<file path="config.mk">
export PLATFORM = ihp-sg13g2
export DESIGN_NAME = multi_wave_generator
export DESIGN_NICKNAME = d
export VERILOG_FILES = /design/src/rtl/wavegen_pkg.sv /design/src/rtl/wavegen_shaper.sv /design/src/rtl/multi_wave_generator.sv
export SDC_FILE = /design/constraint.sdc
export NUM_CORES = 1
export LEC_CHECK = 0
export ABC_AREA = 1
export ABC_CLOCK_PERIOD_IN_PS = 5150
export BUFFER_PORTS_ARGS = -buffer_cell sg13g2_buf_2
export CAP_MARGIN = 10
export CORE_UTILIZATION = 55
export DETAILED_ROUTE_END_ITERATION = 7
export GPL_ROUTABILITY_DRIVEN = 0
export MAX_ROUTING_LAYER = Metal4
export PLACE_DENSITY_LB_ADDON = 0.1
export REMOVE_ABC_BUFFERS = 1
export SYNTH_ARGS = -nofsm -noshare
export SYNTH_HDL_FRONTEND = slang
export SYNTH_SLANG_ARGS = --single-unit
export TNS_END_PERCENT = 100
</file>
<file path="constraint.sdc">
create_clock -name clk_i -period 5.15 [get_ports clk_i]
set_input_delay 0.515 -clock clk_i [delete_from_list [all_inputs] [get_ports clk_i]]
set_output_delay 0.515 -clock clk_i [all_outputs]
set_load 0.005 [all_outputs]
</file>
<file path="src/rtl/wavegen_pkg.sv">
// wavegen_pkg: waveform mode encodings and Q0.N_FRAC range helpers shared by the generator.
package wavegen_pkg;
  localparam logic [1:0] WAVE_SAW  = 2'd0;
  localparam logic [1:0] WAVE_RAMP = 2'd1;
  localparam logic [1:0] WAVE_TRI  = 2'd2;
  localparam logic [1:0] WAVE_SQR  = 2'd3;
  function automatic int max_val(input int n_frac);
    return (1 << n_frac) - 1;
  endfunction
  function automatic int min_val(input int n_frac);
    return -(1 << n_frac);
  endfunction
endpackage

</file>
<file path="src/rtl/wavegen_shaper.sv">
// wavegen_shaper: combinational map from accumulator phase to one of four signed waveforms.
module wavegen_shaper
  import wavegen_pkg::*;
#(
  parameter int N_FRAC = 7
) (
  input  logic signed [N_FRAC:0] acc_i,
  input  logic [1:0]             mode_i,
  input  logic signed [N_FRAC:0] thr_i,
  output logic signed [N_FRAC:0] shape_o
);
  localparam int W = N_FRAC + 1;
  localparam logic signed [W-1:0] MAX = W'(max_val(N_FRAC));
  localparam logic signed [W-1:0] MIN = W'(min_val(N_FRAC));
  logic [W-2:0] u;
  logic signed [W-1:0] tri_v;
  // Folding the negative half onto the positive one and forcing the LSB keeps the triangle odd-symmetric.
  assign u = acc_i[W-2:0] ^ {(W-1){acc_i[W-1]}};
  assign tri_v = {u, 1'b1} ^ {1'b1, {(W-1){1'b0}}};
  always_comb
    shape_o = (mode_i == WAVE_SAW)  ? acc_i :
              (mode_i == WAVE_RAMP) ? ((acc_i == MIN) ? MAX : -acc_i) :
              (mode_i == WAVE_TRI)  ? tri_v :
              ((acc_i < thr_i) ? MAX : -MAX);
endmodule

</file>
<file path="src/rtl/multi_wave_generator.sv">
// multi_wave_generator: phase accumulator, waveform shaper and saturating amplitude scaler, 2-cycle latency.
// Define WAVEGEN_DUTY_EN to add the duty_i square-wave threshold port (otherwise threshold is 0).
module multi_wave_generator
  import wavegen_pkg::*;
#(
  parameter int N_FRAC = 7
) (
  input  logic                   clk_i,
  input  logic                   rst_i,
  input  logic                   clear_i,
  input  logic signed [N_FRAC:0] phase_i,
  input  logic signed [N_FRAC:0] amplitude_i,
  input  logic [1:0]             mode_i,
  input  logic                   next_data_strobe_i,
`ifdef WAVEGEN_DUTY_EN
  input  logic signed [N_FRAC:0] duty_i,
`endif
  output logic signed [N_FRAC:0] data_o,
  output logic                   data_valid_strobe_o,
  output logic                   wrap_o
);
  localparam int W = N_FRAC + 1;
  localparam logic signed [W-1:0] MAX = W'(max_val(N_FRAC));
  localparam logic signed [W-1:0] MIN = W'(min_val(N_FRAC));
  localparam logic signed [2*W-1:0] HI = (2*W)'(max_val(N_FRAC));
  localparam logic signed [2*W-1:0] LO = (2*W)'(min_val(N_FRAC));
  logic signed [W-1:0] acc_q, acc_d, amp1_q, thr1_q, shape_q, shape_d, amp2_q, data_q, data_d, thr_in;
  logic [1:0] mode1_q;
  logic v1_q, v2_q, valid_q, wrap1_q, wrap2_q, wrap_q, cap, ovf;
  logic [W:0] sum;
  logic signed [2*W-1:0] prod, scaled;
`ifdef WAVEGEN_DUTY_EN
  assign thr_in = duty_i;
`else
  assign thr_in = '0;
`endif
  // Clear dominates a coincident strobe so the first post-clear sample starts exactly from 0.
  always_comb begin
    cap = next_data_strobe_i & ~clear_i;
    sum = {acc_q[W-1], acc_q} + {phase_i[W-1], phase_i};
    ovf = sum[W] ^ sum[W-1];
    acc_d = clear_i ? '0 : cap ? sum[W-1:0] : acc_q;
    prod = shape_q * amp2_q;
    scaled = prod >>> N_FRAC;
    data_d = (scaled > HI) ? MAX : (scaled < LO) ? MIN : scaled[W-1:0];
  end
  wavegen_shaper #(.N_FRAC(N_FRAC)) u_shaper (
    .acc_i  (acc_q),
    .mode_i (mode1_q),
    .thr_i  (thr1_q),
    .shape_o(shape_d)
  );
  always_ff @(posedge clk_i or negedge rst_i)
    if (!rst_i) begin
      acc_q   <= '0;
      v1_q    <= 1'b0;
      wrap1_q <= 1'b0;
      mode1_q <= '0;
      amp1_q  <= '0;
      thr1_q  <= '0;
      shape_q <= '0;
      amp2_q  <= '0;
      v2_q    <= 1'b0;
      wrap2_q <= 1'b0;
      data_q  <= '0;
      valid_q <= 1'b0;
      wrap_q  <= 1'b0;
    end else begin
      acc_q   <= acc_d;
      v1_q    <= cap;
      if (cap) begin
        wrap1_q <= ovf;
        mode1_q <= mode_i;
        amp1_q  <= amplitude_i;
        thr1_q  <= thr_in;
      end
      shape_q <= shape_d;
      amp2_q  <= amp1_q;
      wrap2_q <= wrap1_q;
      v2_q    <= v1_q & ~clear_i;
      if (v2_q && !clear_i) data_q <= data_d;
      valid_q <= v2_q & ~clear_i;
      wrap_q  <= v2_q & ~clear_i & wrap2_q;
    end
  assign data_o = data_q;
  assign data_valid_strobe_o = valid_q;
  assign wrap_o = wrap_q;
endmodule

</file>
==> flow_metrics.env, run 1 <==
export IMPL_outcome="finished, final reports clean"
export IMPL_yosysWarningCount=1
export IMPL_slowest_stage="dfrbpq_1"
export IMPL_finalSetupTns_ps=0
export IMPL_rsz0062_at_grt="false"
export IMPL_maxSlewHeadroom_pct=88.5
export IMPL_arrival_ps=2840
export IMPL_path_common_cell="nand2_2"
export IMPL_crit_fanout=8
export IMPL_hpwl_um=11300
export IMPL_portBuffers=31
export IMPL_design_area_um2=8710
export IMPL_placed_cells=733
export IMPL_path_cells="inv_4 > buf_1 > nor2_2 > xor2_1 > nor2_1 > a21oi_2 > xnor2_1 > xor2_1 > xnor2_1 > xor2_1 > xnor2_1 > xnor2_1 > xor2_1 > nand2_2 > nand2_2 > nand2_2 > nand2_2 > nand2_2 > nand3_1 > nand3_1 > nand3_1 > nand2_2 > a21oi_1"
export IMPL_drtIter0Drc=184
export IMPL_grt_use_total_pct=10.3
export IMPL_cts_resized=0
export IMPL_clock_latency_ps=220
export IMPL_grt_pass1_wl_um=23000
export IMPL_antenna_diode_count=0
export IMPL_ys_types=28
export IMPL_drc=0
export IMPL_hold_start="wrap1_q"
export IMPL_cts_made_buffers=9
export IMPL_core_region_area_um2=14900
export IMPL_fmax_mhz=365
export IMPL_wl_um=13400
export IMPL_cp_slowest_stage_delay_ps=260
export IMPL_startpoint_type="register"
export IMPL_drtPass1Iterations=4
export IMPL_finalNonFillerCells=742
export IMPL_finalSetupViolations=0
export IMPL_area_growth_pct=3.41
export IMPL_crit_path_end_kind="register"
export IMPL_cts_tree="done"
export IMPL_finalCritPeriodShare_pct=53.2
export IMPL_drtAntennaViolNets=0
export IMPL_wl_per_cell_um=18.1
export IMPL_placed_area_um2=8570
export IMPL_synth_area_per_cell_um2=11.9
export IMPL_drv_fanout=0
export IMPL_synth_flop_cell="dfrbpq_1"
export IMPL_vias=4289
export IMPL_synthTopCellsByCount="nand2_1, inv_1, xnor2_1"
export IMPL_ctsLongestPathBuffers=2
export IMPL_skew_ps=4.33
export IMPL_synth_area_um2=8420
export IMPL_hold_path_end="wrap2_q"
export IMPL_drv_slew=0
export IMPL_path_depth=23
export IMPL_start_util_pct=56.4
export IMPL_cts_setup_buffers=0
export IMPL_die_w_um=159
export IMPL_cts_hold_buf=0
export IMPL_vias_per_cell=5.78
export IMPL_syn_inst=706
export IMPL_synth_most_common_cell="nand2_1"
export IMPL_crit_type="register to register"
export IMPL_grt_ovfl_total=0
export IMPL_ios=32
export IMPL_rr_endpoint="data_o[3]"
export IMPL_hold_depth=0
export IMPL_reg2reg_from="amp2_q[7]"
export IMPL_hold_class="register to register"
export IMPL_finalHoldViolations=0
export IMPL_cts_root_buf="buf_4"
export IMPL_post_route_min_period_ps=2740
export IMPL_cp_startpoint="amp2_q[7]"
export IMPL_antenna_found_initial=0
export IMPL_grt_pass1_vias=4122
export IMPL_metal3_length_um=5260
export IMPL_ys_seq_area_share_pct=27.9
export IMPL_crit_buf_inv=2
export IMPL_ys_seq_elements=48
export IMPL_ys_top_cells_by_area="dfrbpq_1, xnor2_1, nand2_1"
export IMPL_synth_top_cell_by_area="dfrbpq_1"
export IMPL_crit_family="XOR/XNOR gates"
export IMPL_htree_num_levels=3
export IMPL_yosys_area_top_type_share_pct=27.9
export IMPL_drive_above_1_share_pct=6.87
export IMPL_grt_max_degree=9
export IMPL_nFillCells=868
export IMPL_wl_metal4_um=741
export IMPL_nNetsFinal=766
export IMPL_dieArea_um2=25200
export IMPL_r2r_slack_ps=2410
export IMPL_worstPathRequired_ps=5250
export IMPL_dieHeight_um=159
export IMPL_core_rowCount=32
export IMPL_r2r_cells=23
export IMPL_drv_cap=0
export IMPL_worst_slew_pin_slew_ps=288
export IMPL_numClockSinks=48
export IMPL_wirelength_metal2_um=7420
export IMPL_cts_clk_slew_worst_paths_ps=50
export IMPL_tap_cells=0
-- final cells by class --
class                           count  area (µm²)  share of cell area, %
Multi-Input combinational cell    542        5290                   60.8
Timing Repair Buffer               50         419                   4.81
Clock buffer                        9         131                   1.50
Sequential cell                    48        2350                   27.0
Inverter                           93         512                   5.88
-- state kept, by name, summed over array words and instances (netlist names) --
register	cells
data_valid_strobe_o	1
v2_q	1
wrap_o	1
wrap1_q	1
shape_q	8
data_o	8
wrap2_q	1
amp2_q	8
v1_q	1
acc_q	8
mode1_q	2
amp1_q	8
-- cell families after synthesis --
group	share of synthesized area, %
xor gates and xnor gates	18.4
and+or+nand+nor	28.9
buffers and inverters	9.20
AOI/OAI and AO/OA	13.8
muxes	1.72
DFF	27.9
-- routing by layer --
layer   GRT usage, %  share of wire, %
Metal2          20.1                55
Metal4         0.196               5.5
Metal3          10.6                39
Metal5             -                 0
-- layout by cell type, fill, tap and decap left out, types with 8 or more instances in the layout --
cell type	instances
buf_2	31
xor2_1	37
a22oi_1	10
nor2_1	69
o21ai_1	47
nor2b_1	19
xnor2_1	70
a21o_1	10
nand3_1	46
mux2_1	8
nand2b_1	8
nand2_1	137
a21oi_1	52
inv_1	92
buf_4	9
dfrbpq_1	48
buf_1	19
-- worst reg2reg max path: cells and delay by family, from the launching register on --
family          cells  stage delay, ps
simple gates       11             810
compound gates      2             150
flops               1             260
buf+inv             2             210
xor+xnor            8            1160
-- metrics by stage --
stage | setup slack (ps) | util (%) | hold slack (ps)
after floorplan | 2870 | - | 193
after global placement | 2540 | 57.5 | 200
after detailed placement | 2460 | 57.5 | 201
after CTS | 2430 | 58.3 | 216
after global routing | 2110 | 58.3 | 222
final | 2410 | 58.3 | 213
-- how the worst max path moves through the flow --
stage	endpoint	slack, ps
floorplan	data_o[0]	2870
global placement	data_o[2]	2540
detailed placement	data_o[3]	2460
CTS	data_o[3]	2430
global route	data_o[6]	2110
finish	data_o[3]	2410
Power of run 1 is not shown: default switching activity piles up to over one toggle a cycle in this logic, so the estimate is an artifact.
==> run 2: changes to the inputs <==
- ABC_CLOCK_PERIOD_IN_PS: 5150 -> 2320
- clock period: 5.15 -> 2.32 ns (I/O delays scaled with it)
==> run 2 against run 1 <==
The run now ends with negative setup slack unresolved. Count of clock-buffer cells in the layout did not move. Sequential share of layout area fell by 2.9 points. Core utilization rose by 7.6 points. Setup slack worse by 2600 ps. Clock skew up 6.7 ps.
==> flow_metrics.env, run 2 (synthesized netlist as in run 1, its figures left out) <==
export IMPL_dieArea_um2=25200
export IMPL_worst_slew_pin_slew_ps=315
export IMPL_core_rowCount=32
export IMPL_mostFrequentLayoutCell="buf_1"
export IMPL_finalSetupViolations=8
export IMPL_crit_fanout=7
export IMPL_maxSlewHeadroom_pct=87.5
export IMPL_vias=4707
export IMPL_worstPathRequired_ps=2420
export IMPL_skew_ps=11.0
export IMPL_drv_cap=0
export IMPL_drtAntennaViolNets=0
export IMPL_ctsLongestPathBuffers=2
export IMPL_antenna_found_initial=0
export IMPL_violations="negative setup slack"
export IMPL_drv_slew=0
export IMPL_outcome="complete, but fails checks"
export IMPL_cts_clk_slew_worst_paths_ps=50
export IMPL_ios=32
export IMPL_grt_pass1_vias=4525
export IMPL_arrival_ps=2610
export IMPL_die_w_um=159
export IMPL_fmax_mhz=398
export IMPL_post_route_min_period_ps=2510
export IMPL_finalHoldViolations=0
export IMPL_wl_um=14800
export IMPL_htree_num_levels=3
export IMPL_drive_above_1_share_pct=11.2
export IMPL_cts_tree="done"
export IMPL_wl_per_cell_um=16.9
export IMPL_finalCritPeriodShare_pct=108
export IMPL_setup_ws_ps=-190
export IMPL_numClockSinks=48
export IMPL_nNetsFinal=901
export IMPL_core_region_area_um2=14900
export IMPL_cts_hold_buf=0
export IMPL_clock_latency_ps=230
export IMPL_startpoint_type="register"
export IMPL_drtIter0Drc=259
export IMPL_grt_max_degree=9
export IMPL_crit_type="register to register"
export IMPL_hpwl_um=12200
export IMPL_pre_cts_ws_ps=-169
export IMPL_grt_pass1_wl_um=24800
export IMPL_grt_ovfl_total=0
export IMPL_nFillCells=840
export IMPL_dieHeight_um=159
export IMPL_portBuffers=31
export IMPL_hold_class="primary input to register"
export IMPL_start_util_pct=56.4
export IMPL_area_growth_pct=16.9
export IMPL_crit_path_end_kind="register"
export IMPL_final_cell_mix="buf_1, nand2_1, inv_1"
export IMPL_drv_fanout=0
export IMPL_cts_root_buf="buf_4"
export IMPL_vias_per_cell=5.37
export IMPL_rsz0062_at_grt="true"
export IMPL_cts_made_buffers=9
export IMPL_drc=0
export IMPL_drtPass1Iterations=5
export IMPL_grt_use_total_pct=11.1
export IMPL_antenna_diode_count=0
export IMPL_tap_cells=0
==> run 2: routing by layer <==
layer / up-vias / global-route usage (%) / routed length, µm
Metal1: 2608 / - / -
Metal2: 1965 / 22.2 / 8700
Metal3: 134 / 11.0 / 5450
Metal4: 0 / 0.143 / 695
Metal5: - / - / 0
==> run 2: final timing paths <==
kind                       startpoint   endpoint  slack [ps]  cells past startpoint
hold / removal                clear_i       v2_q         130                      2
setup / recovery           shape_q[2]  data_o[6]        -190                     21
max in group asynchronous       rst_i  amp2_q[2]        1410                      4
hold reg to reg               wrap1_q    wrap2_q         210                      0
setup reg to reg           shape_q[2]  data_o[6]        -190                     21
min in group asynchronous       rst_i   acc_q[0]         260                      1
==> run 2: layout make-up <==
class	instances	area, µm²	share of cell area [%]
Clock buffer	9	131	1.33
Inverter	93	512	5.20
Multi-Input combinational cell	542	5400	54.8
Sequential cell	48	2380	24.1
Timing Repair Buffer	185	1430	14.5
==> run 2: repair_timing <==
action	in CTS	in global routing
gates resized for setup	12	27
setup buffers	19	11
endpoints found under the setup margin	8	8
pin swaps	12	24
==> run 2: worst max-delay path: stages (launching register included) <==
cell and delay, ps:
dfrbpq_2 230, inv_1 90, nand2_2 70, xnor2_1 120, xnor2_1 140, xnor2_1 150
xor2_1 160, xnor2_1 140, xor2_1 170, xnor2_1 140, xnor2_1 150, xor2_1 180
nand2_2 80, nand2_2 40, nand2_2 50, nand2_2 40, nand2_2 40, nand3_1 50
nand3_1 90, nand3_1 60, nand2_2 110, a21oi_1 90
==> run 2: per-stage QoR <==
stage | TNS, ps | util (%) | instance area, µm² | cells | hold slack, ps
global route | -3440 | 66.0 | 9840 | 877 | 98.4
CTS | -769 | 64.8 | 9670 | 866 | 115
floorplan | 0 | - | 8160 | 683 | 193
global placement | -432 | 62.8 | 9370 | 838 | 199
finish | -1410 | 66.0 | 9840 | 877 | 126
detailed placement | -1220 | 62.8 | 9370 | 838 | 203
Power of run 2 is left out for the same reason.
==> run 3: changes to the inputs <==
- ABC_AREA: 1 -> not set
==> run 3 against run 2 <==
The flow still finishes with violations (negative setup slack). Sequential cell count unchanged. Clock skew down 3.2 ps. Via count up 33%. Sequential share of layout area is 4.4 points lower. Count of clock-buffer cells in the layout did not move. Core utilization up 2.2 points.
==> flow_metrics.env, run 3 <==
export IMPL_grt_use_total_pct=14.0
export IMPL_htree_num_levels=3
export IMPL_cts_root_buf="buf_4"
export IMPL_wl_um=21400
export IMPL_arrival_ps=2980
export IMPL_hpwl_um=17200
export IMPL_violations="negative setup slack"
export IMPL_crit_fanout=7
export IMPL_dieHeight_um=169
export IMPL_start_util_pct=55.7
export IMPL_cts_clk_slew_worst_paths_ps=50
export IMPL_rr_endpoint="data_o[6]"
export IMPL_finalSetupViolations=8
export IMPL_fmax_mhz=346
export IMPL_r2r_slack_ps=-570
export IMPL_antenna_found_initial=0
export IMPL_reg2reg_from="shape_q[1]"
export IMPL_hold_start="clear_i"
export IMPL_worst_slew_pin_slew_ps=321
export IMPL_synth_flop_cell="dfrbpq_1"
export IMPL_hold_class="primary input to register"
export IMPL_ys_types=35
export IMPL_grt_pass1_wl_um=34900
export IMPL_portBuffers=31
export IMPL_vias_per_cell=5.78
export IMPL_ys_top_cells_by_area="dfrbpq_1, xnor2_1, o21ai_1"
export IMPL_drc=0
export IMPL_crit_path_end_kind="register"
export IMPL_antenna_diode_count=0
export IMPL_register_area_um2=2370
export IMPL_grt_ovfl_total=0
export IMPL_cts_made_buffers=9
export IMPL_yosys_area_top_type_share_pct=23.9
export IMPL_drv_slew=0
export IMPL_wl_per_cell_um=19.8
export IMPL_drive_above_1_share_pct=10.3
export IMPL_cp_startpoint="shape_q[1]"
export IMPL_worstPathRequired_ps=2420
export IMPL_syn_inst=800
export IMPL_nFillCells=927
export IMPL_setup_ws_ps=-568
export IMPL_grt_max_degree=9
export IMPL_drtAntennaViolNets=0
export IMPL_crit_end="data_o[6]"
export IMPL_drv_cap=0
export IMPL_die_w_um=169
export IMPL_cts_tree="done"
export IMPL_yosysWarningCount=1
export IMPL_numClockSinks=48
export IMPL_ctsLongestPathBuffers=2
export IMPL_vias=6241
export IMPL_drtIter0Drc=442
export IMPL_multi_input_area_um2=6710
export IMPL_synthTopCellsByCount="nand2_1, o21ai_1, xnor2_1"
export IMPL_ios=32
export IMPL_rsz0062_at_grt="true"
export IMPL_synth_area_um2=9840
export IMPL_grt_pass1_vias=5929
export IMPL_clock_latency_ps=220
export IMPL_finalHoldViolations=0
export IMPL_skew_ps=7.81
export IMPL_final_cell_mix="buf_1, nand2_1, o21ai_1"
export IMPL_crit_type="register to register"
export IMPL_finalCritPeriodShare_pct=124
export IMPL_nNetsFinal=1104
export IMPL_drtPass1Iterations=5
export IMPL_ys_seq_elements=48
export IMPL_core_rowCount=35
export IMPL_synth_top_cell_by_area="dfrbpq_1"
export IMPL_dieArea_um2=28500
export IMPL_core_region_area_um2=17700
export IMPL_outcome="complete, but fails checks"
export IMPL_tap_cells=0
export IMPL_maxSlewHeadroom_pct=87.2
export IMPL_synth_area_per_cell_um2=12.3
export IMPL_post_route_min_period_ps=2890
export IMPL_area_growth_pct=22.3
export IMPL_mostFrequentLayoutCell="buf_1"
export IMPL_synth_most_common_cell="nand2_1"
export IMPL_finalSetupTns_ps=-4320
export IMPL_startpoint_type="register"
export IMPL_drv_fanout=0
export IMPL_r2r_cells=19
export IMPL_ys_seq_area_share_pct=23.9
run 3: cell count changes after synthesis, sizes merged, moves of 15 or more:
cell | previous run | this run
nand2b | 8 | 26
inv | 93 | 28
nand3 | 46 | 21
or2 | 2 | 17
o21ai | 47 | 93
buf | 23 | 66
nand2 | 143 | 115
run 3: repair_timing:
action | CTS | global route
gates resized for setup | 26 | 14
setup buffers | 40 | 19
setup endpoints to repair | 8 | 8
hold buffers | 0 | 0
pin swaps | 23 | 33
run 3: worst min-delay path by stage:
stage	endpoint	slack [ps]	cells after the start
after CTS	v2_q	150	2
after global placement	wrap2_q	200	0
after global routing	v2_q	150	2
after detailed placement	wrap2_q	200	0
after floorplan	amp2_q[0]	190	0
final	v2_q	160	2
run 3: layout make-up:
cell class | instances | share of cell area, %
clock buffer | 9 | 1.09
inverter | 28 | 1.28
multi-input combinational | 658 | 55.8
sequential | 48 | 19.7
timing repair buffer | 337 | 22.2
run 3: logic make-up (layout without fill, tap and decap cells):
kind of cell           after synthesis  count (layout)  share of synthesized area (%)
AO/OA/AOI/OAI                      204             204                           20.7
XOR/XNOR                           107             107                           15.8
buffers and inverters               94             374                           8.58
AND/OR/NAND/NOR                    334             334                           28.6
flip-flops                          48              48                           23.9
multiplexers                        13              13                           2.40
run 3: per-layer routing:
metal   GRT usage, %  wire length, µm
Metal3          13.7             8330
Metal4         0.256             1400
Metal5             -                0
Metal2          28.0            11700
run 3: critical path: stages, from the launching register on:
cell and delay [ps]:
dfrbpq_2 250, nand2_2 60, xnor2_1 120, buf_2 110, a221oi_1 190, xnor2_1 140, xnor2_1 150, xnor2_1 130
xnor2_1 160, buf_1 110, nand3_1 110, a221oi_1 290, buf_1 150, nor3_2 40, a221oi_1 160, o21ai_1 140
o21ai_1 120, buf_4 140, a22oi_1 80, o21ai_1 110
run 3: stage by stage:
stage | instance area, µm² | util (%) | setup slack, ps | std cells | hold slack (ps)
global route | 12000 | 68.1 | -788 | 1080 | 148
floorplan | 9150 | - | -653 | 734 | 193
CTS | 11900 | 67.2 | -371 | 1067 | 152
detailed placement | 11400 | 64.3 | -527 | 1020 | 198
finish | 12000 | 68.1 | -568 | 1080 | 161
global placement | 11400 | 64.3 | -396 | 1020 | 203
Power of run 3 is left out for the same reason.
